### config.mk
export PLATFORM = asap7
export DESIGN_NAME = dmem_miss_ctrl
export DESIGN_NICKNAME = d
export VERILOG_FILES = /design/src/rtl/dmem_ctrl_pkg.sv /design/src/rtl/dmem_timeout_cnt.sv /design/src/rtl/dmem_miss_ctrl.sv
export SDC_FILE = /design/constraint.sdc
export NUM_CORES = 1
export LEC_CHECK = 0
export BUFFER_PORTS_ARGS = -buffer_cell BUFx3_ASAP7_75t_R
export CAP_MARGIN = 20
export CORE_MARGIN = 1.5
export CORE_UTILIZATION = 30
export CORNER = WC
export CTS_CLUSTER_DIAMETER = 20
export CTS_CLUSTER_SIZE = 16
export DETAILED_ROUTE_END_ITERATION = 16
export PLACE_DENSITY = 0.55
export REMOVE_ABC_BUFFERS = 1
export SYNTH_ARGS = -nofsm -noshare
export SYNTH_HDL_FRONTEND = slang
export SYNTH_SLANG_ARGS = --single-unit
### constraint.sdc
# times in ps, capacitances in fF
create_clock -name clk_i -period 380 [get_ports clk_i]
set_input_delay 19 -clock clk_i [delete_from_list [all_inputs] [get_ports clk_i]]
set_output_delay 19 -clock clk_i [all_outputs]
set_load 1 [all_outputs]
### src/rtl/dmem_ctrl_pkg.sv
// Shared encodings for the data-memory miss controller: FSM state codes and
// the mem_write_o direction values.
package dmem_ctrl_pkg;

  typedef enum logic [1:0] {
    IDLE   = 2'b00,
    WB     = 2'b01,
    REFILL = 2'b10,
    DONE   = 2'b11
  } state_e;

  localparam logic MEM_WR_WRITEBACK = 1'b1;
  localparam logic MEM_WR_REFILL    = 1'b0;

endpackage

### src/rtl/dmem_timeout_cnt.sv
// Watchdog for backing-memory transfers: counts waiting cycles and flags expiry
// on the cycle whose increment would bring the count to TIMEOUT-1.
module dmem_timeout_cnt #(
  parameter int TIMEOUT = 64
) (
  input  logic clk_i,
  input  logic rst_i,
  input  logic clr_i,
  input  logic en_i,
  output logic expire_o
);

  localparam int W = $clog2(TIMEOUT);
  localparam logic [W-1:0] CNT_MAX   = W'(TIMEOUT - 1);
  localparam logic [W-1:0] EXPIRE_AT = W'(TIMEOUT - 2);

  logic [W-1:0] cnt_q, cnt_d;

  // Clear wins over enable; the count parks at its maximum instead of wrapping.
  always_comb begin
    cnt_d = cnt_q;
    if (clr_i) begin
      cnt_d = '0;
    end else if (en_i && (cnt_q != CNT_MAX)) begin
      cnt_d = cnt_q + W'(1);
    end
  end

  always_ff @(posedge clk_i) begin
    if (!rst_i) begin
      cnt_q <= '0;
    end else begin
      cnt_q <= cnt_d;
    end
  end

  assign expire_o = en_i && (cnt_q == EXPIRE_AT);

endmodule

### src/rtl/dmem_miss_ctrl.sv
// MEM-stage data-cache miss sequencer: stalls the pipeline and runs writeback/refill.
// Optional performance counters are enabled with `define DMEM_PERF_CNT_EN.
module dmem_miss_ctrl
  import dmem_ctrl_pkg::*;
#(
  parameter int TIMEOUT = 64
`ifdef DMEM_PERF_CNT_EN
  ,
  parameter int CNT_W   = 32
`endif
) (
  input  logic             clk_i,
  input  logic             rst_i,
  input  logic             MemRead_i,
  input  logic             MemWrite_i,
  input  logic             hit_i,
  input  logic             dirty_i,
  input  logic             mem_ack_i,
  output logic             mem_req_o,
  output logic             mem_write_o,
  output logic             refill_o,
  output logic             set_dirty_o,
  output logic             stall_o,
  output logic             err_o,
`ifdef DMEM_PERF_CNT_EN
  output logic [CNT_W-1:0] miss_cnt_o,
  output logic [CNT_W-1:0] wb_cnt_o,
`endif
  output logic [1:0]       state_o
);

  state_e state_q, state_d;
  logic   err_q, err_d;
  logic   access;
  logic   wd_en, wd_clr, wd_expire;

  assign access = MemRead_i | MemWrite_i;
  assign wd_en  = ((state_q == WB) || (state_q == REFILL)) && !mem_ack_i;
  assign wd_clr = mem_ack_i || (state_d != state_q);

  dmem_timeout_cnt #(
    .TIMEOUT (TIMEOUT)
  ) u_timeout (
    .clk_i    (clk_i),
    .rst_i    (rst_i),
    .clr_i    (wd_clr),
    .en_i     (wd_en),
    .expire_o (wd_expire)
  );

  always_comb begin
    state_d     = state_q;
    stall_o     = 1'b0;
    mem_req_o   = 1'b0;
    mem_write_o = 1'b0;
    refill_o    = 1'b0;
    set_dirty_o = 1'b0;
    case (state_q)
      IDLE: begin
        if (access) begin
          if (hit_i) begin
            set_dirty_o = MemWrite_i;
          end else begin
            stall_o = 1'b1;
            state_d = dirty_i ? WB : REFILL;
          end
        end
      end
      WB: begin
        stall_o     = 1'b1;
        mem_req_o   = 1'b1;
        mem_write_o = MEM_WR_WRITEBACK;
        if (mem_ack_i) begin
          state_d = REFILL;
        end else if (wd_expire) begin
          state_d = IDLE;
        end
      end
      REFILL: begin
        stall_o     = 1'b1;
        mem_req_o   = 1'b1;
        mem_write_o = MEM_WR_REFILL;
        if (mem_ack_i) begin
          refill_o = 1'b1;
          state_d  = DONE;
        end else if (wd_expire) begin
          state_d = IDLE;
        end
      end
      // One bubble so the cache array re-reads the freshly written line.
      DONE: begin
        stall_o = 1'b1;
        state_d = IDLE;
      end
      default: state_d = IDLE;
    endcase
  end

  assign err_d = err_q | wd_expire;

  always_ff @(posedge clk_i) begin
    if (!rst_i) begin
      state_q <= IDLE;
      err_q   <= 1'b0;
    end else begin
      state_q <= state_d;
      err_q   <= err_d;
    end
  end

  assign err_o   = err_q;
  assign state_o = state_q;

`ifdef DMEM_PERF_CNT_EN
  logic [CNT_W-1:0] miss_cnt_q, miss_cnt_d;
  logic [CNT_W-1:0] wb_cnt_q, wb_cnt_d;
  logic             miss_start;

  assign miss_start = (state_q == IDLE) && (state_d != IDLE);

  // Saturating counters: they hold at all-ones rather than wrapping.
  always_comb begin
    miss_cnt_d = miss_cnt_q;
    wb_cnt_d   = wb_cnt_q;
    if (miss_start && (miss_cnt_q != '1)) begin
      miss_cnt_d = miss_cnt_q + CNT_W'(1);
    end
    if (miss_start && (state_d == WB) && (wb_cnt_q != '1)) begin
      wb_cnt_d = wb_cnt_q + CNT_W'(1);
    end
  end

  always_ff @(posedge clk_i) begin
    if (!rst_i) begin
      miss_cnt_q <= '0;
      wb_cnt_q   <= '0;
    end else begin
      miss_cnt_q <= miss_cnt_d;
      wb_cnt_q   <= wb_cnt_d;
    end
  end

  assign miss_cnt_o = miss_cnt_q;
  assign wb_cnt_o   = wb_cnt_q;
`endif

endmodule
After elaboration in Yosys (flattened, before gate mapping)
Index checks and enable logic that the tools add are counted.
{ "word_totals": {"wordCells": 40, "inputBits": 7, "ff_bits": 9} }
{ "classes": {"n_mux": 17, "bitwise_logic": 3, "addsub": 1, "reduce_logical": 10, "n_eq_ne": 6} }
{ "ops": {"columns": ["operator", "count"], "rows": [
  ["$mux W2", 6],
  ["$mux W1", 9],
  ["$pmux W2 S4", 1],
  ["$add A6 B1 Y6 const B", 1],
  ["$eq A6 B6 Y1 const B", 1],
  ["$ne A6 B6 Y1 const B", 1],
  ["$eq A2 B2 Y1 const B", 2],
  ["$reduce_or A2 Y1", 2],
  ["$logic_and A1 B1 Y1", 3],
  ["$reduce_or A3 Y1", 1],
  ["$eq A2 B1 Y1 const B", 1],
  ["$logic_not A2 Y1", 1],
  ["$logic_or A1 B1 Y1", 2],
  ["$ne A2 B2 Y1", 1],
  ["$or A1 B1 Y1", 2],
  ["$pmux W1 S2", 1],
  ["$logic_not A1 Y1", 1],
  ["$not A1 Y1", 1]
]} }

Depth between registers and ports, before layout
Gate-level depths: netlist of the first run.
{ "depth": {"depth_word": 10, "ltp_mapped": 5, "depth_no_buf": 4} }

By module
Synthesis of the first run repeated with hierarchy kept, for this count alone.
{ "hier_totals": {"hier_cells": 66, "hier_area_um2": 8.063} }
{ "by_module_without_submodules": {"columns": ["module", "cells_each", "n_inst", "area_per_inst_um2", "seq_area_each_um2"], "rows": [
  ["dmem_timeout_cnt", 37, 1, 4.622, 1.750],
  ["dmem_miss_ctrl", 29, 1, 3.441, 0.875]
]} }

Least setup slack after synthesis of the first run
No wires, ideal clock.
{ "synth_path": {"path_kind": "reg2reg", "from": "register state_q[0] (netlist: state_o[0])", "to": "register u_timeout.cnt_q[3]", "t_arrival_ps": 322.5, "stages_incl_launch_ff": 6, "required_time_ps": 350.1, "setup_ps": 29.9, "synth_period_minus_slack_ps": 352.4, "setup_slack_ps": 27.6, "n_path_buf": 1, "path_cell_list": "DFFHQNx1 > BUFx6f > XOR2x2 > AND4x2 > AO21x1 > AND4x2"} }
{ "synth_via": {"elab_chain_len": 10, "elab_cells_between_ends": 17, "classes_between": "4 x eq/ne; 6 x mux; 7 x reduce/logical"} }
{ "synth_rtl": {"columns": ["element", "line", "text"], "rows": [
  ["start: declaration", "dmem_miss_ctrl.sv:32", "state_e state_q, state_d;"],
  ["start signal: assignment", "dmem_miss_ctrl.sv:106", "state_q <= state_d;"],
  ["$eq A2 B1 Y1 / $eq A2 B2 Y1 (equally long branches)", "dmem_miss_ctrl.sv:38, dmem_miss_ctrl.sv:58", null],
  ["$logic_or A1 B1 Y1", "dmem_miss_ctrl.sv:38", "assign wd_en = ((state_q == WB) || (state_q == REFILL)) && !mem_ack_i;"],
  ["$logic_and A1 B1 Y1", "dmem_miss_ctrl.sv:38", null],
  ["$logic_and A1 B1 Y1", "dmem_timeout_cnt.sv:37", "assign expire_o = en_i && (cnt_q == EXPIRE_AT);"],
  ["$mux W2", "dmem_miss_ctrl.sv:75, dmem_miss_ctrl.sv:86", null],
  ["$mux W2, on equally long branches", "dmem_miss_ctrl.sv:83, dmem_miss_ctrl.sv:73", null],
  ["$pmux W2 S4", "dmem_miss_ctrl.sv:58", "case (state_q)"],
  ["$ne A2 B2 Y1", "dmem_miss_ctrl.sv:39", "assign wd_clr = mem_ack_i || (state_d != state_q);"],
  ["$logic_or A1 B1 Y1", "dmem_miss_ctrl.sv:39", null],
  ["$reduce_or A2 Y1 (no source line)", null, null],
  ["end signal: assignment", "dmem_timeout_cnt.sv:33", "cnt_q <= cnt_d;"],
  ["end: declaration", "dmem_timeout_cnt.sv:17", "logic [W-1:0] cnt_q, cnt_d;"]
]} }
Parallel ways exist; a longest one is shown, timed or not.
A chain may end at the register's enable or synchronous reset.

Worst setup path after layout of the first run
{ "layout_path": {"from": "register state_q[1] (netlist: state_o[1])", "to": "output port stall_o"} }
{ "layout_via": {"elab_chain_len": 3, "elab_cells_between_ends": 6, "classes_between": "3 x eq/ne; 1 x mux; 2 x reduce/logical"} }
{ "layout_rtl": {"columns": ["element", "line", "text"], "rows": [
  ["$eq A2 B1 Y1 / $eq A2 B2 Y1 (equally long branches)", "dmem_miss_ctrl.sv:58", null],
  ["$reduce_or A3 Y1 (no source line)", null, null],
  ["$pmux W1 S2 (*)", "dmem_miss_ctrl.sv:58", null],
  ["end: declaration", "dmem_miss_ctrl.sv:23", "output logic stall_o,"]
]} }
Mark *: on every way between the ends. The rest lies on a longest branch, timed or not.

==> impl_metrics.csv, run 1 <==
group,metric,value,unit
place,port_buffers,14,
critical_path,reg2regPathDepth,6,
finish,drive_gt1_share,51.6,%
timing,max_freq,2840,MHz
flow_run,maxCapViolations,0,
synthesis,async_flop_share,0,%
timing,grt_setup_unrepaired,"no",
synthesis,yosys.area_share.xor_xnor,3.92,%
detailed_routing,routed_via_density,5.21,
timing,holdWs,17.6,ps
synthesis,ys_top_cells_by_count,"13 x INVx1, 9 x DFFHQNx1, 5 x OA21x2",
critical_path,crit_type,"reg2out",
timing,period_needed,352,ps
floorplan,start_util,31.5,%
floorplan,die_area,69.5,µm²
synthesis,ys.flop_type,"DFFHQNx1",
floorplan,die_x,8.34,µm
place,dp_hpwl,146,µm
detailed_routing,finalWirelength,168,µm
timing,relSlewSlack,74.0,%
detailed_routing,drtIter0Drc,4,
clock_network,root_buffer,"BUFx2",
clock_network,h-tree-depth,1,
timing,slew_violations,0,
synthesis,synth_comb_area_leader,"simple AND/OR/NAND/NOR gates",
critical_path,rrSetupSlack,30,ps
timing,max_slew.worst_pin.slew,83.1,ps
timing,finalCritPeriodShare,92.5,%
timing,final_hold_viol_count,0,
status,outcome,"finished clean",
synthesis,ys_seq_elements,9,
clock_network,cts_tree,"built",
global_routing,grt_pass1_wl,298,µm
pwr,totalPowerFinal,0.0000563,W
synthesis,netlist_instances,71,
finish,final_cell_area,11.5,µm²
detailed_routing,vias,693,
global_routing,grt_pass1_vias,701,
floorplan,fp-row-count,19,
synthesis,synth_compound_area_share,26.6,%
synthesis,synth_area,8.54,µm²
synthesis,synth_area_per_cell,0.120,µm²
global_routing,grt-ovfl-total,0,
timing,setup_violations,0,
clock_network,cts_made_buffers,3,
clock_network,clock_path_buffers,2,
timing,finalClockSkew,3.46,ps
hold_path,hp-start,"rst_i",
critical_path,cp_max_fo,4,
place,place_congestion,0.505,
hold_path,hold_end,"state_o[0]",
synthesis,yosys_warnings,1,
floorplan,core_area,27.1,µm²
finish,n_antenna_cell,0,
synthesis,seq_area_frac_synth,30.7,%
critical_path,required,361,ps
floorplan,io_pins,15,
critical_path,worst_ep_arrival_time,333,ps
pwr,ir_worst_vdd,2.23,mV
detailed_routing,drtAntennaViolNets,0,
place,placed_cell_area,11.0,µm²
hold_path,hp-class,"in2reg",
synthesis,synth_top_area_share,30.7,%
clock_network,clock_latency,57,ps
hold_path,hold_path_depth,3,
synthesis,synth-simple-area-share,28.7,%
synthesis,yosys.area.top_type,"DFFHQNx1",
detailed_routing,drcViolationCount,0,
critical_path,regToRegEndpoint,"u_timeout.cnt_q[3]",
floorplan,fp.dieH,8.34,µm
clock_network,numClockSinks,9,
synthesis,synthAdderAreaFrac,0,%
critical_path,reg2reg_from,"state_o[0]",
global_routing,grt_max_degree,10,
pwr,leakage,148,nW
clock_network,clk_pin_slew,26,ps
finish,final_nets,103,
detailed_routing,wire_per_inst,1.26,µm
synthesis,synthTopCellsByArea,"DFFHQNx1 31%, INVx1 6.7%, OA21x2 6.0%",
timing,setup_tns,0,ps
pwr,p_per_area,4890,nW/µm²
synthesis,yosysMostFrequentCell,"INVx1",
finish,syn_to_final_growth,35.0,%
critical_path,start_kind,"flip-flop",
detailed_routing,dr.pass1.iters,2,
critical_path,endpoint_kind,"primary output",
synthesis,ys_types,26,
global_routing,track_usage,3.37,%
-- power by group --
group          internal, W  switching [W]
clock network   0.00000827     0.00000745
logic           0.00000958     0.00000745
registers        0.0000230    0.000000474
total            0.0000408      0.0000154
-- metal layers --
| layer | up-vias | routed length [µm] | GRT usage, % | part of all wire, % |
|---|---|---|---|---|
| M6 | 0 | 0 | 0 | 0 |
| M7 | - | 0 | 0 | 0 |
| M2 | 357 | 61 | 6.11 | 36 |
| M3 | 30 | 76 | 6.24 | 45 |
| M5 | 0 | 5 | 1.03 | 3.0 |
| M1 | 298 | - | - | - |
| M4 | 8 | 25 | 3.28 | 15 |
-- timing repair --
action | CTS | global route
hold buffers | 1 | 0
setup buffers | 0 | 2
setup endpoints to repair | 0 | 1
endpoints found under the hold margin | 3 | 0
resized for setup | 0 | 0
-- critical path: stages (launching register included) --
cell      delay (ps)
DFFHQNx1          90
OA211x2           77
NAND2x1           28
AND3x1            40
INVx1             13
BUFx3             26
-- worst max path at each step --
| stage | slack [ps] | cells past startpoint | to | startpoint |
|---|---|---|---|---|
| 3_3_place_gp | 36 | 4 | u_timeout.cnt_q[3] | u_timeout.cnt_q[3] |
| 3_5_place_dp | 32 | 4 | u_timeout.cnt_q[3] | u_timeout.cnt_q[3] |
| 6_report | 28 | 5 | stall_o | state_o[1] |
| 5_1_grt | 9 | 5 | stall_o | state_o[1] |
| 2_1_floorplan | 14 | 4 | u_timeout.cnt_q[3] | state_o[1] |
| 4_1_cts | 9 | 5 | stall_o | state_o[0] |
-- per-stage QoR --
step | util (%) | cells | setup WS (ps)
6_report | 42.5 | 133 | 28.5
5_1_grt | 42.5 | 133 | 9.46
4_1_cts | 41.9 | 131 | 9.37
3_5_place_dp | 40.6 | 126 | 31.6
3_3_place_gp | 40.6 | 126 | 36.3
2_1_floorplan | - | 68 | 13.6
-- sequential cells by signal, indices dropped and copies added (netlist names) --
register,cells
u_timeout.cnt_q,6
state_o,2
err_o,1
-- area by class of cell --
cell class / count / area (µm²)
Fill cell: 145 / 15.6
Multi-Input combinational cell: 46 / 5.06
Sequential cell: 9 / 2.62
Timing Repair Buffer: 23 / 1.88
Tap cell: 38 / 1.11
Inverter: 13 / 0.569
Clock buffer: 4 / 0.292
-- layout by cell type, fill, tap and decap left out --
master	instances
BUFx3	14
INVx1	13
BUFx2	13
DFFHQNx1	9
OA21x2	5
AND3x1	4
AO21x1	4
OR2x2	4
AND4x1	4
OA211x2	3
AND4x2	3
AND2x2	2
NAND2x1	2
OR3x1	2
OAI21x1	2
XOR2x2	1
OR5x1	1
AOI211x1	1
NOR2x1	1
NAND3x1	1
OA31x2	1
XNOR2x1	1
AND3x2	1
AOI21x1	1
AO33x2	1
OA222x2	1
-- cells by family (layout without fill, tap and decap cells) --
group,count (synthesis),count (layout)
compound gates,19,19
simple gates,25,25
flops,9,9
xor+xnor,2,2
buf+inv,16,40
(Power assumes the default switching activity.)
==> inputs of run 2 (changes only) <==
- REMOVE_ABC_BUFFERS: 1 -> not set
==> impl_metrics.csv, run 2 (synthesis results as in run 1) <==
group,metric,value,unit
pwr,p_per_area,4940,nW/µm²
place,place_congestion,0.502,
pwr,leakage,147,nW
floorplan,core_area,27.1,µm²
finish,final_nets,103,
pwr,p_clk_share,28.0,%
detailed_routing,routed_via_density,5.33,
place,dp_hpwl,142,µm
critical_path,required,361,ps
clock_network,clk_pin_slew,28,ps
detailed_routing,wl_m4,22,µm
floorplan,start_util,31.5,%
clock_network,clock_path_buffers,2,
critical_path,start_kind,"flip-flop",
timing,setup_tns,0,ps
clock_network,clock_latency,57,ps
finish,final_common_cell,"BUFx3",
finish,drive_gt1_share,51.6,%
timing,grt_setup_unrepaired,"no",
global_routing,grt_pass1_wl,299,µm
finish,top_register,"u_timeout.cnt_q",
flow_run,maxCapViolations,0,
pwr,power.switching,0.0000158,W
timing,layout_setup_ws,15.3,ps
detailed_routing,finalWirelength,177,µm
timing,relSlewSlack,73.2,%
pwr,swShare,27.7,%
timing,max_slew.worst_pin.slew,85.8,ps
timing,final_hold_viol_count,0,
pwr,seq_power_share,41.4,%
critical_path,worst_ep_arrival_time,346,ps
global_routing,track_usage,3.41,%
finish,largest_reg_flops,6,
finish,nFillCells,144,
place,pre_cts_slack,18.4,ps
critical_path,reg2regPathDepth,6,
detailed_routing,m3WireLength,82,µm
floorplan,die_area,69.5,µm²
global_routing,grt-ovfl-total,0,
pwr,combPwrFrac,30.6,%
finish,n_antenna_cell,0,
floorplan,fp-row-count,19,
pwr,p_int,0.0000410,W
detailed_routing,drtAntennaViolNets,0,
finish,final_cell_mix,"14 x BUFx3, 13 x INVx1, 13 x BUFx2",
clock_network,numClockSinks,9,
timing,finalCritPeriodShare,96.0,%
timing,setup_violations,0,
detailed_routing,wire_per_inst,1.33,µm
clock_network,root_buffer,"BUFx2",
critical_path,cp_max_fo,5,
detailed_routing,drtIter0Drc,7,
critical_path,crit_type,"reg2out",
critical_path,endpoint_kind,"primary output",
synthesis,syn_nets,78,
timing,finalClockSkew,3.28,ps
status,outcome,"finished clean",
detailed_routing,vias,709,
pwr,ir_worst_vdd,2.62,mV
clock_network,cts_tree,"built",
floorplan,fp.dieH,8.34,µm
detailed_routing,dr.pass1.iters,2,
finish,syn_to_final_growth,35.0,%
hold_path,hold_path_depth,3,
hold_path,hp-class,"in2reg",
timing,slew_violations,0,
floorplan,die_x,8.34,µm
clock_network,cts_made_buffers,3,
detailed_routing,m2_length,64,µm
global_routing,grt_max_degree,7,
clock_network,h-tree-depth,1,
timing,period_needed,365,ps
detailed_routing,drcViolationCount,0,
global_routing,grt_pass1_vias,694,
place,port_buffers,14,
timing,max_freq,2740,MHz
floorplan,io_pins,15,
## run 2: cell counts in the layout (fill, tap and decap cells not counted)
No cell type changed its count.
## run 2: cell type report
type	instances	area, µm²	share of cell area, %
multi-input combinational	46	5.06	43.9
timing repair buffer	23	1.88	16.3
tap	38	1.11	9.61
clock buffer	4	0.292	2.53
inverter	13	0.569	4.93
sequential	9	2.62	22.8
## run 2: critical path, stage by stage (launching register included)
cell,delay (ps)
DFFHQNx1,100
OA211x2,78
NAND2x1,30
AND3x1,41
INVx1,12
BUFx3,26
## run 2: worst paths after layout
| kind | slack (ps) | to | startpoint |
|---|---|---|---|
| worst max-delay path | 15 | stall_o | state_o[1] |
| worst min-delay path | 17 | state_o[0] | rst_i |
| worst max register to register | 16 | u_timeout.cnt_q[3] | state_o[1] |
| worst min register to register | 101 | u_timeout.cnt_q[5] | u_timeout.cnt_q[5] |
## run 2: per-stage QoR
stage	power (W)	cell area [µm²]	cells	utilization (%)	hold WS, ps
5_1_grt	0.0000591	11.5	133	42.5	15.4
3_5_place_dp	0.0000410	10.9	125	40.3	56.4
3_3_place_gp	0.0000412	10.9	125	40.3	56.3
2_1_floorplan	0.0000353	8.54	71	-	24.0
4_1_cts	0.0000568	11.3	130	41.7	15.6
6_report	0.0000569	11.5	133	42.5	17.1
## run 2: power groups by stage
| stage | Combinational [W] | Sequential [W] | Clock, W |
|---|---|---|---|
| after CTS | 0.0000167 | 0.0000238 | 0.0000163 |
| after global routing | 0.0000184 | 0.0000236 | 0.0000171 |
| final | 0.0000174 | 0.0000236 | 0.0000159 |
| after global placement | 0.0000166 | 0.0000246 | 0 |
| after detailed placement | 0.0000164 | 0.0000246 | 0 |
| after floorplan | 0.0000112 | 0.0000241 | 0 |
## run 2: per-layer routing
metal / GRT usage [%] / share of wire (%) / vias up
M7: 0 / 0 / -
M6: 0 / 0 / 0
M5: 1.09 / 4.0 / 0
M4: 3.46 / 12 / 11
M3: 6.33 / 46 / 27
M2: 6.00 / 36 / 373
M1: - / - / 298
## run 2: what timing repair did
item / in CTS / in global routing
setup endpoints to repair: 0 / 1
hold buffers: 1 / 0
setup buffers: 0 / 3
hold endpoints to repair: 3 / 0
gates resized for setup: 0 / 0
==> inputs of run 3 (changes only) <==
- BUFFER_PORTS_ARGS: -buffer_cell BUFx3_ASAP7_75t_R -> -buffer_cell BUFx2_ASAP7_75t_R
==> impl_metrics.csv, run 3 (synthesis results as in run 1) <==
group,metric,value,unit
status,outcome,"finished clean",
global_routing,grt_max_degree,7,
detailed_routing,dr.pass1.iters,2,
timing,max_freq,2740,MHz
global_routing,grt_pass1_vias,728,
critical_path,reg2regPathDepth,4,
clock_network,numClockSinks,9,
critical_path,required,418,ps
pwr,swShare,25.7,%
flow_run,maxCapViolations,0,
hold_path,hold_path_depth,3,
detailed_routing,vias,704,
critical_path,cpPeakStageDelay,107,ps
timing,setup_violations,0,
detailed_routing,finalWirelength,180,µm
timing,slew_violations,0,
floorplan,die_x,8.34,µm
floorplan,start_util,31.5,%
critical_path,crit_type,"reg2reg",
finish,nFillCells,152,
global_routing,grt_pass1_wl,307,µm
critical_path,worst_ep_arrival_time,403,ps
pwr,p_int,0.0000468,W
finish,syn_to_final_growth,34.5,%
clock_network,cts_tree,"built",
pwr,p_per_area,5500,nW/µm²
timing,grt_setup_unrepaired,"no",
global_routing,track_usage,3.40,%
place,port_buffers,14,
finish,n_antenna_cell,0,
timing,relSlewSlack,75.4,%
floorplan,core_area,27.1,µm²
floorplan,fp-row-count,19,
clock_network,clk_pin_slew,30,ps
global_routing,grt-ovfl-total,0,
detailed_routing,drtIter0Drc,26,
finish,top_register,"u_timeout.cnt_q",
critical_path,endpoint_kind,"flip-flop",
critical_path,critPathSlowestCell,"OR5x1",
timing,final_hold_viol_count,0,
place,dp_hpwl,146,µm
timing,period_needed,365,ps
finish,final_cell_area,11.5,µm²
critical_path,start_kind,"flip-flop",
detailed_routing,drtAntennaViolNets,0,
floorplan,die_area,69.5,µm²
critical_path,crit_chain,"OR5x1 > NAND3x1 > OR2x2 > AND4x2",
synthesis,syn_nets,78,
place,place_congestion,0.507,
clock_network,clock_path_buffers,2,
pwr,combPwrFrac,26.8,%
clock_network,h-tree-depth,1,
pwr,totalPowerFinal,0.0000632,W
pwr,leakage,142,nW
clock_network,cts_made_buffers,3,
critical_path,cp_max_fo,6,
timing,holdWs,19.7,ps
clock_network,cts_resized,0,
clock_network,clock_latency,58,ps
finish,final_common_cell,"BUFx2",
hold_path,hp-class,"in2reg",
finish,final_cell_mix,"24 x BUFx2, 13 x INVx1, 9 x DFFHQNx1",
clock_network,root_buffer,"BUFx2",
timing,max_slew.worst_pin.slew,78.8,ps
detailed_routing,wire_per_inst,1.35,µm
pwr,seq_power_share,36.9,%
detailed_routing,routed_via_density,5.29,
floorplan,fp.dieH,8.34,µm
timing,finalClockSkew,4.23,ps
finish,drive_gt1_share,51.6,%
place,placed_cell_area,10.7,µm²
floorplan,io_pins,15,
pwr,ir_worst_vdd,3.11,mV
timing,finalCritPeriodShare,96.0,%
timing,setup_tns,0,ps
pwr,power.switching,0.0000163,W
detailed_routing,drcViolationCount,0,
pwr,p_clk_share,36.3,%
finish,final_nets,103,
finish,largest_reg_flops,6,
[run 3: repair_timing]
| item | 4_1_cts | 5_1_grt |
|---|---|---|
| hold buffers | 1 | 0 |
| setup endpoints to repair | 1 | 0 |
| endpoints found under the hold margin | 3 | 0 |
| setup buffers | 3 | 0 |
[run 3: final cells by class]
cell class | count | area (µm²) | share of cell area (%)
multi-input cells | 46 | 5.06 | 44.0
flip-flops and latches | 9 | 2.62 | 22.8
repair buffers | 23 | 1.71 | 14.8
well taps | 38 | 1.11 | 9.64
inverters | 13 | 0.569 | 4.95
clock buffers | 4 | 0.423 | 3.68
[run 3: path summary, 6_finish.rpt]
check | start | to | slack, ps
worst max-delay path | u_timeout.cnt_q[2] | u_timeout.cnt_q[3] | 15
worst min-delay path | rst_i | state_o[0] | 20
worst max register to register | u_timeout.cnt_q[2] | u_timeout.cnt_q[3] | 15
worst min register to register | u_timeout.cnt_q[5] | u_timeout.cnt_q[5] | 101
[run 3: layer usage]
layer  wire, µm  vias to the layer above  track usage [%]
M7            0                        -                0
M6            0                        0                0
M5            6                        0            0.787
M4           20                        8             2.98
M3           88                       25             6.92
M2           65                      373             5.94
M1            -                      298                -
[run 3: per-stage QoR]
| step | instances | util, % | setup slack (ps) |
|---|---|---|---|
| final | 133 | 42.3 | 15.1 |
| after global routing | 133 | 42.3 | 5.69 |
| after CTS | 133 | 42.3 | 14.3 |
| after detailed placement | 125 | 39.6 | 17.4 |
| after global placement | 125 | 39.6 | 23.2 |
| after floorplan | 71 | - | 27.6 |
[run 3: power groups by stage]
stage                     Sequential (W)   Clock, W  Combinational (W)
after detailed placement       0.0000246          0          0.0000153
after global placement         0.0000246          0          0.0000154
after floorplan                0.0000241          0          0.0000112
after CTS                      0.0000233  0.0000232          0.0000170
final                          0.0000233  0.0000229          0.0000169
after global routing           0.0000233  0.0000241          0.0000179
[run 3: worst max-delay path, delay by kind of cell (launching register included)]
family	cells	cell delay [ps]
simple gates	4	242
flops	1	102
